===== config.mk =====
export PLATFORM = asap7
export DESIGN_NAME = wb_trace_buffer_flat
export DESIGN_NICKNAME = d
export VERILOG_FILES = /design/src/rtl/wb_trace_buffer_if.sv /design/src/rtl/wb_trace_buffer.sv /design/src/flat_wrapper.sv
export SDC_FILE = /design/constraint.sdc
export NUM_CORES = 1
export LEC_CHECK = 0
export ABC_CLOCK_PERIOD_IN_PS = 524
export BUFFER_PORTS_ARGS = -buffer_cell BUFx4_ASAP7_75t_R
export CORE_UTILIZATION = 60
export CORNER = TC
export DETAILED_ROUTE_END_ITERATION = 10
export PLACE_DENSITY = 0.81
export SYNTH_ARGS = -nofsm -noshare
export SYNTH_HDL_FRONTEND = slang
export SYNTH_SLANG_ARGS = --single-unit

===== constraint.sdc =====
# times in ps, capacitances in fF
create_clock -name clk_i -period 524 [get_ports clk_i]
set_clock_uncertainty 15 [all_clocks]
set_input_delay 104.8 -clock clk_i [delete_from_list [all_inputs] [get_ports clk_i]]
set_output_delay 104.8 -clock clk_i [all_outputs]
set_load 2 [all_outputs]

===== src/rtl/wb_trace_buffer_if.sv =====
// Trace output stream of the writeback trace buffer.
// The buffer drives the head entry; the consumer drives ready.
interface wb_trace_buffer_if #(
  parameter int WORD       = 32,
  parameter int ADDR_WIDTH = 4,
  parameter int SEQ_WIDTH  = 8
);
  logic                  trace_valid_o;
  logic                  trace_ready_i;
  logic [ADDR_WIDTH-1:0] trace_addr_o;
  logic [WORD-1:0]       trace_data_o;
  logic [SEQ_WIDTH-1:0]  trace_seq_o;

  modport master (
    output trace_valid_o,
    input  trace_ready_i,
    output trace_addr_o,
    output trace_data_o,
    output trace_seq_o
  );

  modport slave (
    input  trace_valid_o,
    output trace_ready_i,
    input  trace_addr_o,
    input  trace_data_o,
    input  trace_seq_o
  );
endinterface


===== src/rtl/wb_trace_buffer.sv =====
// Writeback trace buffer: filters register writes by a watch mask
// and queues {addr, data, seq} in a first-word-fall-through FIFO.
module wb_trace_buffer #(
  parameter int WORD       = 32,
  parameter int ADDR_WIDTH = 4,
  parameter int DEPTH      = 8,
  parameter int SEQ_WIDTH  = 8,
  parameter int CNT_WIDTH  = 8
) (
  input  logic                       clk_i,
  input  logic                       reset_i,
  input  logic                       reg_file_write_en_i,
  input  logic [ADDR_WIDTH-1:0]      reg_dest_addr_i,
  input  logic [WORD-1:0]            reg_data_i,
  input  logic [2**ADDR_WIDTH-1:0]   watch_mask_i,
  input  logic                       enable_i,
  input  logic                       clear_i,
  wb_trace_buffer_if.master          trace_if,
  output logic [WORD-1:0]            last_data_o,
  output logic [$clog2(DEPTH):0]     count_o,
  output logic                       full_o,
  output logic                       empty_o,
  output logic [CNT_WIDTH-1:0]       overflow_cnt_o
);

  localparam int PW = $clog2(DEPTH);
  localparam int CW = PW + 1;

  logic [PW-1:0]        wr_ptr_q, wr_ptr_d;
  logic [PW-1:0]        rd_ptr_q, rd_ptr_d;
  logic [CW-1:0]        count_q, count_d;
  logic [SEQ_WIDTH-1:0] seq_q, seq_d;
  logic [CNT_WIDTH-1:0] ovf_q, ovf_d;
  logic [WORD-1:0]      last_q, last_d;

  logic [ADDR_WIDTH-1:0] mem_addr_q [DEPTH];
  logic [WORD-1:0]       mem_data_q [DEPTH];
  logic [SEQ_WIDTH-1:0]  mem_seq_q  [DEPTH];

  logic qual, full, empty, push, pop, drop;

  assign full  = (count_q == CW'(DEPTH));
  assign empty = (count_q == '0);

  assign qual = reg_file_write_en_i & enable_i
              & watch_mask_i[reg_dest_addr_i];

  // clear wins over both sides of the FIFO in its cycle
  assign pop  = ~empty & trace_if.trace_ready_i & ~clear_i;
  assign push = qual & ~clear_i & (~full | pop);
  assign drop = qual & ~clear_i & full & ~pop;

  always_comb begin
    wr_ptr_d = wr_ptr_q;
    rd_ptr_d = rd_ptr_q;
    count_d  = count_q;
    seq_d    = seq_q;
    ovf_d    = ovf_q;
    last_d   = last_q;
    if (qual) begin
      last_d = reg_data_i;
    end
    if (clear_i) begin
      wr_ptr_d = '0;
      rd_ptr_d = '0;
      count_d  = '0;
      seq_d    = '0;
      ovf_d    = '0;
    end else begin
      if (qual) begin
        seq_d = seq_q + 1'b1;
      end
      if (push) begin
        wr_ptr_d = wr_ptr_q + 1'b1;
      end
      if (pop) begin
        rd_ptr_d = rd_ptr_q + 1'b1;
      end
      unique case ({push, pop})
        2'b10:   count_d = count_q + 1'b1;
        2'b01:   count_d = count_q - 1'b1;
        default: count_d = count_q;
      endcase
      if (drop && ovf_q != '1) begin
        ovf_d = ovf_q + 1'b1;
      end
    end
  end

  always_ff @(posedge clk_i) begin
    if (reset_i) begin
      wr_ptr_q <= '0;
      rd_ptr_q <= '0;
      count_q  <= '0;
      seq_q    <= '0;
      ovf_q    <= '0;
      last_q   <= '0;
    end else begin
      wr_ptr_q <= wr_ptr_d;
      rd_ptr_q <= rd_ptr_d;
      count_q  <= count_d;
      seq_q    <= seq_d;
      ovf_q    <= ovf_d;
      last_q   <= last_d;
    end
  end

  // storage is not reset; head outputs are don't-care while empty
  always_ff @(posedge clk_i) begin
    if (push && !reset_i) begin
      mem_addr_q[wr_ptr_q] <= reg_dest_addr_i;
      mem_data_q[wr_ptr_q] <= reg_data_i;
      mem_seq_q[wr_ptr_q]  <= seq_q;
    end
  end

  assign trace_if.trace_valid_o = ~empty;
  assign trace_if.trace_addr_o  = mem_addr_q[rd_ptr_q];
  assign trace_if.trace_data_o  = mem_data_q[rd_ptr_q];
  assign trace_if.trace_seq_o   = mem_seq_q[rd_ptr_q];

  assign last_data_o    = last_q;
  assign count_o        = count_q;
  assign full_o         = full;
  assign empty_o        = empty;
  assign overflow_cnt_o = ovf_q;

endmodule


===== src/flat_wrapper.sv =====
// flat-port wrapper written by rule: the top's interface ports become plain ports
module wb_trace_buffer_flat 
#(
  parameter int WORD       = 32,
  parameter int ADDR_WIDTH = 4,
  parameter int DEPTH      = 8,
  parameter int SEQ_WIDTH  = 8,
  parameter int CNT_WIDTH  = 8
)
  (clk_i, reset_i, reg_file_write_en_i, reg_dest_addr_i, reg_data_i, watch_mask_i, enable_i, clear_i, last_data_o, count_o, full_o, empty_o, overflow_cnt_o, trace_if_trace_valid_o, trace_if_trace_ready_i, trace_if_trace_addr_o, trace_if_trace_data_o, trace_if_trace_seq_o);
  wb_trace_buffer_if #(.WORD(WORD), .ADDR_WIDTH(ADDR_WIDTH), .SEQ_WIDTH(SEQ_WIDTH)) trace_if_i ();
  input  logic clk_i;
  input  logic reset_i;
  input  logic reg_file_write_en_i;
  input  logic [ADDR_WIDTH-1:0] reg_dest_addr_i;
  input  logic [WORD-1:0] reg_data_i;
  input  logic [2**ADDR_WIDTH-1:0] watch_mask_i;
  input  logic enable_i;
  input  logic clear_i;
  output logic [WORD-1:0] last_data_o;
  output logic [$clog2(DEPTH):0] count_o;
  output logic full_o;
  output logic empty_o;
  output logic [CNT_WIDTH-1:0] overflow_cnt_o;
  output wire logic [$bits(trace_if_i.trace_valid_o)-1:0] trace_if_trace_valid_o;
  input wire logic [$bits(trace_if_i.trace_ready_i)-1:0] trace_if_trace_ready_i;
  output wire logic [$bits(trace_if_i.trace_addr_o)-1:0] trace_if_trace_addr_o;
  output wire logic [$bits(trace_if_i.trace_data_o)-1:0] trace_if_trace_data_o;
  output wire logic [$bits(trace_if_i.trace_seq_o)-1:0] trace_if_trace_seq_o;
  assign trace_if_trace_valid_o = trace_if_i.trace_valid_o;
  assign trace_if_i.trace_ready_i = trace_if_trace_ready_i;
  assign trace_if_trace_addr_o = trace_if_i.trace_addr_o;
  assign trace_if_trace_data_o = trace_if_i.trace_data_o;
  assign trace_if_trace_seq_o = trace_if_i.trace_seq_o;
  wb_trace_buffer #(.WORD(WORD), .ADDR_WIDTH(ADDR_WIDTH), .DEPTH(DEPTH), .SEQ_WIDTH(SEQ_WIDTH), .CNT_WIDTH(CNT_WIDTH)) u_core (.clk_i(clk_i), .reset_i(reset_i), .reg_file_write_en_i(reg_file_write_en_i), .reg_dest_addr_i(reg_dest_addr_i), .reg_data_i(reg_data_i), .watch_mask_i(watch_mask_i), .enable_i(enable_i), .clear_i(clear_i), .trace_if(trace_if_i), .last_data_o(last_data_o), .count_o(count_o), .full_o(full_o), .empty_o(empty_o), .overflow_cnt_o(overflow_cnt_o));
endmodule

Yosys cells after proc, flatten, opt, wreduce, memory -nomap -nowiden
Memory sizes are Yosys's and may differ from the RTL's. A register that Yosys moved wholly into a read port is not among the register bits.
Index checks and enable logic that the tools add are counted.
{"block": "totals", "ramBits": 352, "inputBits": 58, "register_bits": 58, "output_inout_bits": 91, "wordCells": 50, "n_memories": 3}
{"block": "op_classes", "n_bitwise": 13, "reduce_logical": 6, "eq_ne": 4, "mux": 11, "add_sub_neg": 6, "magnitude_cmp": 1}
{"name": "u_core.mem_data_q", "words": 8, "word_bits": 32, "rd": 1, "rd_ports_with_merged_regs": 1, "write_ports": 1, "line": "wb_trace_buffer.sv:37", "text": "logic [WORD-1:0] mem_data_q [DEPTH];"}
{"name": "u_core.mem_seq_q", "words": 8, "word_bits": 8, "rd": 1, "rd_ports_with_merged_regs": 1, "write_ports": 1, "line": "wb_trace_buffer.sv:38", "text": "logic [SEQ_WIDTH-1:0] mem_seq_q [DEPTH];"}
{"name": "u_core.mem_addr_q", "words": 8, "word_bits": 4, "rd": 1, "rd_ports_with_merged_regs": 1, "write_ports": 1, "line": "wb_trace_buffer.sv:36", "text": "logic [ADDR_WIDTH-1:0] mem_addr_q [DEPTH];"}
{"operator": "two-way mux 3 bit", "n": 6}
{"operator": "adder 8 x 1 -> 8 bit, second input constant", "n": 2}
{"operator": "bitwise AND 1 bit", "n": 8}
{"operator": "!= test 8 bit, second input constant", "n": 1}
{"operator": "case mux 4 bit (2 select lines)", "n": 1}
{"operator": "adder 3 x 1 -> 3 bit, second input constant", "n": 2}
{"operator": "< comparator 4 x 5 -> 1 bit, second input constant", "n": 1}
{"operator": "adder 4 x 1 -> 4 bit, second input constant", "n": 1}
{"operator": "binary-select mux 1 bit (select 4 bit)", "n": 1}
{"operator": "== test 4 bit, second input constant", "n": 1}
{"operator": "zero test 4 bit", "n": 1}
{"operator": "inverter 1 bit", "n": 4}
{"operator": "subtractor 4 x 1 -> 4 bit, second input constant", "n": 1}
{"operator": "two-way mux 1 bit", "n": 3}
{"operator": "== test 2 x 1 -> 1 bit, second input constant", "n": 1}
{"operator": "== test 2 bit, second input constant", "n": 1}
{"operator": "logical AND 1 bit", "n": 2}
{"operator": "nonzero test 2 bit", "n": 1}
{"operator": "OR reduction 2 bit", "n": 1}
{"operator": "zero test 1 bit", "n": 1}
{"operator": "bitwise OR 1 bit", "n": 1}

Longest topological paths before layout
Gate-level depths: netlist of the first run.
{"block": "logic_depth", "depth_word": 9, "ltp_mapped": 11, "depth_no_buf": 9}

Worst setup path before layout of the first run
No wires, ideal clock.
{"block": "synth_timing", "kind": "input to register", "from": "input reg_dest_addr_i[2]", "to": "register u_core.count_q[2], in the netlist u_core.count_o[2]", "n_path_buf": 2, "slack_ps": 112.5, "stages": 11, "setup_time_ps": 17.2, "t_required_ps": 491.8, "arrival_ps": 379.3, "path_cell_list": "BUFx4f INVx1 NAND2x1 OA222x2 AOI221x1 BUFx2 FAx1 NOR2x1 AO32x1 XNOR2x2 AND2x2"}
{"block": "synth_via", "elab_chain_len": 7, "elab_cells_between_ends": 9, "classes_between": "eq/ne (2); mux (3); bitwise (3); reduce/logical (1)"}
{"element": "start: declaration", "line": "flat_wrapper.sv:15", "text": "input logic [ADDR_WIDTH-1:0] reg_dest_addr_i;"}
{"element": "binary-select mux 1 bit (select 4 bit) (*)", "line": "wb_trace_buffer.sv:46", "text": "& watch_mask_i[reg_dest_addr_i];"}
{"element": "two-way mux 1 bit (not written as such) (*)", "line": "wb_trace_buffer.sv:46"}
{"element": "bitwise AND 1 bit (*)", "line": "wb_trace_buffer.sv:46"}
{"element": "bitwise AND 1 bit (*) (2 in series)", "line": "wb_trace_buffer.sv:50", "text": "assign push = qual & ~clear_i & (~full | pop);"}
{"element": "== test 2 x 1 -> 1 bit / == test 2 bit (equally long branches)", "line": "wb_trace_buffer.sv:79", "text": "unique case ({push, pop})"}
{"element": "case mux 4 bit (2 select lines) / nonzero test 2 bit (equally long branches)"}
{"element": "end signal: assignment", "line": "wb_trace_buffer.sv:101", "text": "count_q <= count_d;"}
{"element": "end: declaration", "line": "wb_trace_buffer.sv:31", "text": "logic [CW-1:0] count_q, count_d;"}
Mark *: on every way between the ends. The rest lies on a longest branch, timed or not. The select of a mux whose other input is x is not followed.
A chain may end at the register's enable or synchronous reset.

==> impl_metrics.env, run 1 <==
export IMPL_synth_flop_cell="DFFHQNx1"
export IMPL_power_switching_w=0.0004776
export IMPL_clk_latency_ps=96
export IMPL_initial_utilization_pct=61.16
export IMPL_firstDrtPassIters=4
export IMPL_seq_power_share_pct=50.9
export IMPL_io_buffers=148
export IMPL_wirelength_mm=5.455
export IMPL_grt_use_m4_pct=2.074
export IMPL_yosysTopAreaCellShare_pct=42.74
export IMPL_htree_num_levels=1
export IMPL_syn_num_nets=2265
export IMPL_post_drt_wl_per_cell_um=2.283
export IMPL_areaGrowthSynthToFinish_pct=6.441
export IMPL_drc=0
export IMPL_p_int_w=0.001581
export IMPL_via_per_inst=7.834
export IMPL_end_kind="primary output"
export IMPL_hold_viol=0
export IMPL_cts_root_buffer="BUFx8"
export IMPL_violations="negative setup slack"
export IMPL_grt_busiest_layer="M2"
export IMPL_p_per_area_nw_per_um2=6865
export IMPL_clk_pin_slew_ps=22
export IMPL_synthArstFlopShare_pct=0
export IMPL_min_period_ps=530.3
export IMPL_total_leakage_power_nw=327.6
export IMPL_worst_pin_slew_ps=247.8
export IMPL_synth_area_per_cell_um2=0.1277
export IMPL_drtIter0Drc=367
export IMPL_m2Wirelength_mm=2.110
export IMPL_clockPowerShare_pct=31.6
export IMPL_arrival_ps=411
export IMPL_grt_pass1_vias=17347
export IMPL_ys_types=34
export IMPL_hp_class="in2reg"
export IMPL_cts_buffers=22
export IMPL_clkSinkCount=413
export IMPL_place_inst=2345
export IMPL_critPathLaunchType="flop"
export IMPL_via_count=18716
export IMPL_m4_length_um=553
export IMPL_fin_crit_sh_pct=101.2
export IMPL_crit_type="reg2out"
export IMPL_maxSlewHeadroom_pct=22.56
export IMPL_clock_path_buffers=3
export IMPL_maxSlewViolCount=0
export IMPL_drive_gt1_share_pct=39.53
export IMPL_grt_max_degree=113
export IMPL_die_h_um=23.67
export IMPL_track_usage_pct=11.40
export IMPL_synth_commonest_cells="481 x NAND2x1, 413 x DFFHQNx1, 384 x OA21x2, 204 x INVx1, 165 x OA211x2"
export IMPL_ir_worst_vdd_mv=4.970
export IMPL_switching_share_pct=23.19
export IMPL_status="finished with violations"
export IMPL_grt_first_pass_wirelength_mm=8.564
export IMPL_gp_congestion=0.5327
export IMPL_comb_power_share_pct=17.5
export IMPL_yosysWarnings=1
export IMPL_globalRoute_totalOverflow=0
export IMPL_setup_viol=12
export IMPL_wl_m3_mm=2.672
export IMPL_setup_tns_ps=-43.44
export IMPL_die_w_um=23.67
export IMPL_nNetsFinal=2277
export IMPL_antenna_left=0
export IMPL_grt_use_m2_pct=27.14
export IMPL_core_um2=460.7
export IMPL_synthTopCellsByArea="DFFHQNx1 43%, NAND2x1 15%, OA21x2 14%, OA211x2 6.8%, BUFx2 3.5%"
export IMPL_io_pins=149
export IMPL_setup_slack_ps=-6.309
export IMPL_grtUsagem3_pct=24.23
export IMPL_place_detailed_hpwl_mm=3.203
export IMPL_cts_tree="built"
export IMPL_synth_seq_area_share_pct=42.74
export IMPL_syn_instance_count=2206
export IMPL_required_ps=404
export IMPL_core_rowCount=79
export IMPL_fmaxAchievable_mhz=1886
export IMPL_place_ws_ps=44.93
export IMPL_synth_seq_cells=413
export IMPL_maxCapViolations=0
export IMPL_cp_max_fo=28
export IMPL_synth_largest_area_cell="DFFHQNx1"
export IMPL_synth_area_um2=281.8
export IMPL_n_antenna_cell=0
export IMPL_yosysMostFrequentCell="NAND2x1"
export IMPL_instances_no_fill=2389
export IMPL_fp_dieArea_um2=560.3
-- layer usage --
metal	share of wire (%)	vias to the layer above
M2	39	10322
M5	2.2	0
M7	0	-
M4	10	119
M1	-	7227
M3	49	1048
M6	0	0
-- layout by cell type (no fill, tap or decap), drive strengths merged --
cell type and n:
NAND2 481, DFFHQN 413, OA21 384, BUF 220
INV 208, OA211 165, AO21 77, OR2 73
OR3 63, OAI21 47, NOR2 27, AND2 19
AND3 19, OR5 8, OR4 7, XNOR2 7
NOR3 3, AO22 2, OA222 2, XOR2 1
AOI221 1, AOI22 1, AOI21 1, AO32 1
FA 1
-- kinds of logic after synthesis --
kind of cell,share of synthesized area [%]
AND/OR/NAND/NOR,22.00
XOR/XNOR,0.4605
buffers and inverters,9.235
adder cells (fa/ha/maj),0.07243
AO/OA/AOI/OAI,25.50
flip-flops,42.74
-- through the flow --
step                total power (W)  hold slack, ps  utilization [%]  area, um2
floorplan                  0.001342           48.52                -      281.8
global placement           0.001437           49.91            62.79      289.3
detailed placement         0.001440           49.80            62.79      289.3
CTS                        0.002066           29.09            64.79      298.5
global route               0.002105           28.80            65.10      300.0
finish                     0.002059           30.14            65.10      300.0
-- path summary, 6_finish.rpt --
kind,start,end,slack [ps],cells past startpoint
max,flop,trace_if_trace_data_o[28],-6,7
min,reg_data_i[28],u_core.mem_data_q[5][28],30,2
max reg2reg,u_core.count_o[2],u_core.mem_data_q[6][16],116,8
min reg2reg,u_core.rd_ptr_q[1],flop,50,2
-- registers in the layout (all words and copies together), names as in the netlist, named ones only --
| register | cells |
|---|---|
| u_core.overflow_cnt_o | 8 |
| u_core.last_data_o | 32 |
| u_core.rd_ptr_q | 3 |
| u_core.count_o | 4 |
| u_core.seq_q | 8 |
| u_core.mem_data_q | 256 |
| u_core.mem_seq_q | 64 |
| u_core.wr_ptr_q | 3 |
| u_core.mem_addr_q | 32 |
-- timing repair --
action	in CTS	in global routing
hold buffers	0	0
hold endpoints to repair	0	0
pin swaps	2	5
resized for setup	4	10
endpoints found under the setup margin	28	35
gates cloned	1	2
setup buffers	0	4
-- area by class of cell --
type                            instances  area (um2)
Timing Repair Buffer                  185       21.64
Multi-Input combinational cell       1390       135.3
Fill cell                            2313       160.8
Sequential cell                       413       120.5
Clock inverter                          2      0.1750
Tap cell                              158       4.607
Clock buffer                           35       8.573
Inverter                              206       9.113
-- critical path, stage by stage, from the launching register on --
cell	delay (ps)
DFFHQNx3	74
BUFx3	26
INVx4	15
BUFx12f	41
OA211x2	46
OR3x1	31
OA21x2	19
BUFx4	28
-- power by group through the flow --
stage | sequential, W | combinational (W) | clock (W)
after floorplan | 0.00108 | 0.000266 | 0
after global placement | 0.00108 | 0.000359 | 0
after detailed placement | 0.00108 | 0.000361 | 0
after CTS | 0.00105 | 0.000363 | 0.000654
after global routing | 0.00105 | 0.000378 | 0.000679
final | 0.00105 | 0.000361 | 0.000651
No activity file was read; power rests on OpenSTA's default activity.
==> inputs of run 2 (changes only) <==
--- a/config.mk
+++ b/config.mk
@@ -5,7 +5,8 @@
 export SDC_FILE = /design/constraint.sdc
 export NUM_CORES = 1
 export LEC_CHECK = 0
-export ABC_CLOCK_PERIOD_IN_PS = 524
+export ABC_AREA = 1
+export ABC_CLOCK_PERIOD_IN_PS = 610
 export BUFFER_PORTS_ARGS = -buffer_cell BUFx4_ASAP7_75t_R
 export CORE_UTILIZATION = 60
 export CORNER = TC
==> constraint.sdc (replaced) <==
# times in ps, capacitances in fF
create_clock -name clk_i -period 610 [get_ports clk_i]
set_clock_uncertainty 15 [all_clocks]
set_input_delay 122 -clock clk_i [delete_from_list [all_inputs] [get_ports clk_i]]
set_output_delay 122 -clock clk_i [all_outputs]
set_load 2 [all_outputs]
==> run 2 against run 1 <==
The flow now finishes without violations. Clock-buffer cell count is 2 higher. Final cell count is 5.7% higher. First-iteration DRC count is 29% higher. Register-to-register slack better by 14 ps. Synthesized cell count is 7.7% higher. Worst setup slack better by 18 ps. Critical path type unchanged.
==> impl_metrics.env, run 2 <==
export IMPL_status="complete, no violations"
export IMPL_die_w_um=24.73
export IMPL_place_ws_ps=61.76
export IMPL_crit_chain="BUFx6f, AO21x1, AO21x1, AO21x1, OAI21x1, BUFx4"
export IMPL_via_per_inst=8.405
export IMPL_synthArstFlopShare_pct=0
export IMPL_synth_flop_cell="DFFHQNx1"
export IMPL_arrival_ps=461
export IMPL_synthTopCellsByArea="DFFHQNx1 39%, AO21x1 15%, OAI21x1 12%, OA21x2 8.0%, NOR3x1 6.9%"
export IMPL_instances_no_fill=2524
export IMPL_globalRoute_totalOverflow=0
export IMPL_cp_common_cell="AO21x1"
export IMPL_drtIter0Drc=472
export IMPL_synth_commonest_cells="535 x AO21x1, 413 x DFFHQNx1, 328 x OAI21x1, 244 x OA21x2, 177 x BUFx2"
export IMPL_max_stage_delay_ps=77
export IMPL_largest_reg_flops=256
export IMPL_yosysWarnings=1
export IMPL_via_count=21215
export IMPL_hp_class="reg2reg"
export IMPL_worst_pin_slew_ps=316.2
export IMPL_firstDrtPassIters=4
export IMPL_critPathLaunchType="flop"
export IMPL_layout_common_cells="535 x AO21x1, 410 x DFFHQNx1, 328 x OAI21x1"
export IMPL_comb_power_share_pct=15.9
export IMPL_min_period_ps=598.3
export IMPL_clock_path_buffers=3
export IMPL_setup_tns_ps=0
export IMPL_cts_buffers=23
export IMPL_p_int_w=0.001337
export IMPL_track_usage_pct=12.89
export IMPL_clk_latency_ps=95
export IMPL_synth_area_um2=310.1
export IMPL_fp_dieArea_um2=611.7
export IMPL_htree_num_levels=1
export IMPL_synth_largest_area_cell="DFFHQNx1"
export IMPL_total_leakage_power_nw=315.9
export IMPL_wl_m3_mm=3.274
export IMPL_end_kind="primary output"
export IMPL_place_detailed_hpwl_mm=3.841
export IMPL_wirelength_mm=6.665
export IMPL_grt_first_pass_wirelength_mm=10.38
export IMPL_power_switching_w=0.0004270
export IMPL_ys_types=27
export IMPL_clockPowerShare_pct=34.4
export IMPL_place_inst=2483
export IMPL_m4_length_um=849
export IMPL_maxCapViolations=0
export IMPL_io_buffers=148
export IMPL_seq_power_share_pct=49.7
export IMPL_hold_viol=0
export IMPL_syn_num_nets=2435
export IMPL_post_cts_setup_buffers=0
export IMPL_p_per_area_nw_per_um2=5450
export IMPL_m2Wirelength_mm=2.367
export IMPL_die_h_um=24.73
export IMPL_yosysTopAreaCellShare_pct=38.84
export IMPL_initial_utilization_pct=61.01
export IMPL_yosysMostFrequentCell="AO21x1"
export IMPL_largestRegisters="u_core.mem_data_q: 256 flops, u_core.mem_seq_q: 64 flops"
export IMPL_fin_crit_sh_pct=98.08
export IMPL_drive_gt1_share_pct=23.66
export IMPL_setup_slack_ps=11.70
export IMPL_grt_pass1_vias=19779
export IMPL_cts_root_buffer="BUFx8"
export IMPL_core_um2=508.3
export IMPL_drc=0
export IMPL_layout_commonest_cell="AO21x1"
export IMPL_post_cts_resized=0
export IMPL_core_rowCount=83
export IMPL_cp_max_fo=176
export IMPL_clkSinkCount=413
export IMPL_switching_share_pct=24.21
export IMPL_antenna_left=0
export IMPL_nNetsFinal=2401
export IMPL_maxSlewViolCount=0
export IMPL_areaGrowthSynthToFinish_pct=4.373
export IMPL_cts_hold_buf=0
export IMPL_syn_instance_count=2376
export IMPL_n_antenna_cell=0
export IMPL_crit_type="reg2out"
export IMPL_rsz0062_at_grt="false"
export IMPL_gp_congestion=0.5454
export IMPL_cts_tree="built"
export IMPL_required_ps=473
export IMPL_synth_seq_area_share_pct=38.84
export IMPL_n_fill_cell=2524
export IMPL_grt_max_degree=177
export IMPL_clk_pin_slew_ps=19
export IMPL_maxSlewHeadroom_pct=1.181
export IMPL_fmaxAchievable_mhz=1671
export IMPL_setup_viol=0
export IMPL_synth_seq_cells=413
export IMPL_cpMaxStageDelayCell="DFFHQNx3"
export IMPL_io_pins=149
export IMPL_synth_area_per_cell_um2=0.1305
export IMPL_post_drt_wl_per_cell_um=2.641
export IMPL_ir_worst_vdd_mv=3.044
export IMPL_regMostFlops="u_core.mem_data_q"
==> run 2: cell types whose count changed after synthesis, sizes merged, moves of 137 or more <==
cell | before | now
OAI21 | 47 | 328
OA211 | 165 | 0
NOR2 | 27 | 164
OA21 | 384 | 244
NAND2 | 481 | 45
AO21 | 77 | 535
==> run 2: power by group through the flow <==
stage          clock network [W]  registers (W)  logic (W)
4_1_cts                 0.000607       0.000879   0.000283
6_report                0.000606       0.000877   0.000281
2_1_floorplan                  0       0.000903   0.000202
5_1_grt                 0.000629       0.000877   0.000294
3_5_place_dp                   0       0.000906   0.000282
3_3_place_gp                   0       0.000905   0.000280
==> run 2: final timing paths <==
| kind | startpoint | to | slack, ps | cells after the start |
|---|---|---|---|---|
| min reg2reg | u_core.overflow_cnt_o[6] | u_core.overflow_cnt_o[6] | 39 | 1 |
| max | flop | trace_if_trace_data_o[9] | 12 | 6 |
| max reg2reg | u_core.count_o[0] | u_core.mem_data_q[0][11] | 130 | 11 |
| min | u_core.overflow_cnt_o[6] | u_core.overflow_cnt_o[6] | 39 | 1 |
==> run 2: final cells by class <==
class	instances	area, um2	area share, %
clock buffer	37	9.433	2.915
clock inverter	4	0.3645	0.1126
inverter	163	7.465	2.307
multi-input combinational	1553	160.7	49.65
sequential	413	120.5	37.23
tap	166	4.841	1.496
timing repair buffer	188	20.35	6.289
==> run 2: per-stage QoR <==
| stage | instance area (um2) | hold slack (ps) | total power, W | util, % |
|---|---|---|---|---|
| floorplan | 310.1 | 36.39 | 0.001105 | - |
| global placement | 313.8 | 37.55 | 0.001185 | 61.75 |
| detailed placement | 313.8 | 39.48 | 0.001188 | 61.75 |
| CTS | 323.6 | 39.44 | 0.001770 | 63.68 |
| global route | 323.6 | 41.46 | 0.001800 | 63.68 |
| finish | 323.6 | 39.38 | 0.001764 | 63.68 |
==> run 2: per-layer routing <==
layer,GRT usage (%),part of all wire (%),vias up
M1,-,-,7945
M2,31.01,36,11631
M3,26.53,49,1476
M4,2.649,13,158
M5,2.387,2.5,3
M6,0.07084,0.060,2
M7,0.01824,0.015,-
==> run 2: cells by family (layout without fill, tap and decap cells) <==
group | after synthesis | in the layout | synth area share, %
AOI/OAI and AO/OA | 1126 | 1126 | 36.18
xor gates and xnor gates | 7 | 7 | 0.3620
adders and majority gates | 1 | 1 | 0.06583
buffers and inverters | 410 | 392 | 9.338
DFF | 413 | 413 | 38.84
and+or+nand+nor | 419 | 419 | 15.22
==> run 2: worst max-delay path: cells and delay by family, from the launching register on <==
family / cells / cell delay [ps]
AOI/OAI and AO/OA: 4 / 112
buffers and inverters: 2 / 104
DFF: 1 / 77
==> inputs of run 3 (changes only) <==
--- a/config.mk
+++ b/config.mk
@@ -5,7 +5,6 @@
 export SDC_FILE = /design/constraint.sdc
 export NUM_CORES = 1
 export LEC_CHECK = 0
-export ABC_AREA = 1
 export ABC_CLOCK_PERIOD_IN_PS = 610
 export BUFFER_PORTS_ARGS = -buffer_cell BUFx4_ASAP7_75t_R
 export CORE_UTILIZATION = 60
==> run 3 against run 2 <==
The run now ends with negative setup slack unresolved. Routed wire length shrank 21%. Sequential cell count is the same. Critical path type unchanged. Via count down 13%.
==> impl_metrics.env, run 3 (synthesized netlist as in run 1, its figures left out) <==
export IMPL_maxSlewHeadroom_pct=1.320
export IMPL_post_cts_resized=0
export IMPL_fp_dieArea_um2=560.3
export IMPL_cts_root_buffer="BUFx8"
export IMPL_crit_chain="BUFx10, OA211x2, OR3x1, OA21x2, BUFx4"
export IMPL_crit_family="compound AO/OA/AOI/OAI gates"
export IMPL_critPathLaunchType="flop"
export IMPL_drtIter0Drc=460
export IMPL_clk_latency_ps=95
export IMPL_rsz0062_at_grt="false"
export IMPL_status="finished with violations"
export IMPL_globalRoute_totalOverflow=0
export IMPL_setup_tns_ps=-8.674
export IMPL_gp_congestion=0.5372
export IMPL_io_buffers=148
export IMPL_largest_reg_flops=256
export IMPL_via_per_inst=7.723
export IMPL_nNetsFinal=2268
export IMPL_maxSlewViolCount=0
export IMPL_cts_hold_buf=0
export IMPL_p_per_area_nw_per_um2=5980
export IMPL_fmaxAchievable_mhz=1632
export IMPL_htree_num_levels=1
export IMPL_antenna_left=0
export IMPL_layout_common_cells="481 x NAND2x1, 410 x DFFHQNx1, 384 x OA21x2"
export IMPL_cts_tree="built"
export IMPL_worst_pin_slew_ps=315.8
export IMPL_grt_max_degree=185
export IMPL_die_w_um=23.67
export IMPL_clock_path_buffers=3
export IMPL_drc=0
export IMPL_hold_viol=0
export IMPL_layout_commonest_cell="NAND2x1"
export IMPL_total_leakage_power_nw=318.1
export IMPL_crit_type="reg2out"
export IMPL_violations="negative setup slack"
export IMPL_io_pins=149
export IMPL_largestRegisters="u_core.mem_data_q: 256 flops, u_core.mem_seq_q: 64 flops"
export IMPL_areaGrowthSynthToFinish_pct=5.510
export IMPL_final_util_pct=64.53
export IMPL_core_rowCount=79
export IMPL_post_cts_setup_buffers=0
export IMPL_ir_worst_vdd_mv=4.140
export IMPL_worst_path_buf_inv=2
export IMPL_n_antenna_cell=0
export IMPL_place_ws_ps=86.62
export IMPL_maxCapViolations=0
export IMPL_via_count=18395
export IMPL_cp_max_fo=140
export IMPL_die_h_um=23.67
export IMPL_cts_buffers=23
export IMPL_clkSinkCount=413
export IMPL_firstDrtPassIters=4
export IMPL_drive_gt1_share_pct=39.30
export IMPL_track_usage_pct=11.12
export IMPL_initial_utilization_pct=61.16
export IMPL_core_um2=460.7
export IMPL_grt_pass1_vias=17137
export IMPL_required_ps=473
export IMPL_max_stage_delay_ps=85
export IMPL_regMostFlops="u_core.mem_data_q"
export IMPL_hp_class="in2reg"
export IMPL_min_period_ps=612.7
export IMPL_cpMaxStageDelayCell="OA211x2"
export IMPL_instances_no_fill=2382
export IMPL_clk_pin_slew_ps=24
export IMPL_wirelength_mm=5.242
export IMPL_setup_viol=7
export IMPL_fin_crit_sh_pct=100.4
export IMPL_place_inst=2342
export IMPL_post_drt_wl_per_cell_um=2.201
export IMPL_end_kind="primary output"
export IMPL_place_detailed_hpwl_mm=3.104
export IMPL_arrival_ps=476
export IMPL_setup_slack_ps=-2.704
export IMPL_power_w=0.001778
export IMPL_grt_first_pass_wirelength_mm=8.426
run 3: layout make-up:
class                      count  area [um2]
sequential                   413       120.5
clock buffer                  35       8.515
timing repair buffer         175       18.57
fill                        2401       163.4
clock inverter                 5      0.6998
inverter                     206       9.083
tap                          158       4.607
multi-input combinational   1390       135.3
run 3: power by group:
group	total, W	switching [W]	internal, W
clock network	0.000570	0.000278	0.000293
registers	0.000900	0.0000308	0.000869
logic	0.000308	0.000111	0.000197
total	0.00178	0.000419	0.00136
run 3: final timing paths:
path	start	end	slack [ps]	depth (start not counted)
max reg2reg	u_core.count_o[2]	u_core.mem_data_q[4][18]	186	8
max	flop	trace_if_trace_data_o[17]	-3	5
min reg2reg	u_core.rd_ptr_q[1]	flop	47	2
min	reg_data_i[1]	u_core.mem_data_q[7][1]	47	2
run 3: layer usage:
layer	vias to the layer above	wire [um]	GRT usage (%)
M1	7211	-	-
M2	10143	2106	27.62
M3	919	2516	22.59
M4	122	488	2.185
M5	0	130	1.720
M6	0	0	0
M7	-	0	0
run 3: per-stage QoR:
stage	hold WS, ps	area (um2)
after CTS	46.25	297.3
after global placement	49.88	288.1
final	46.76	297.3
after detailed placement	49.72	288.1
after global routing	45.17	297.3
after floorplan	48.52	281.8
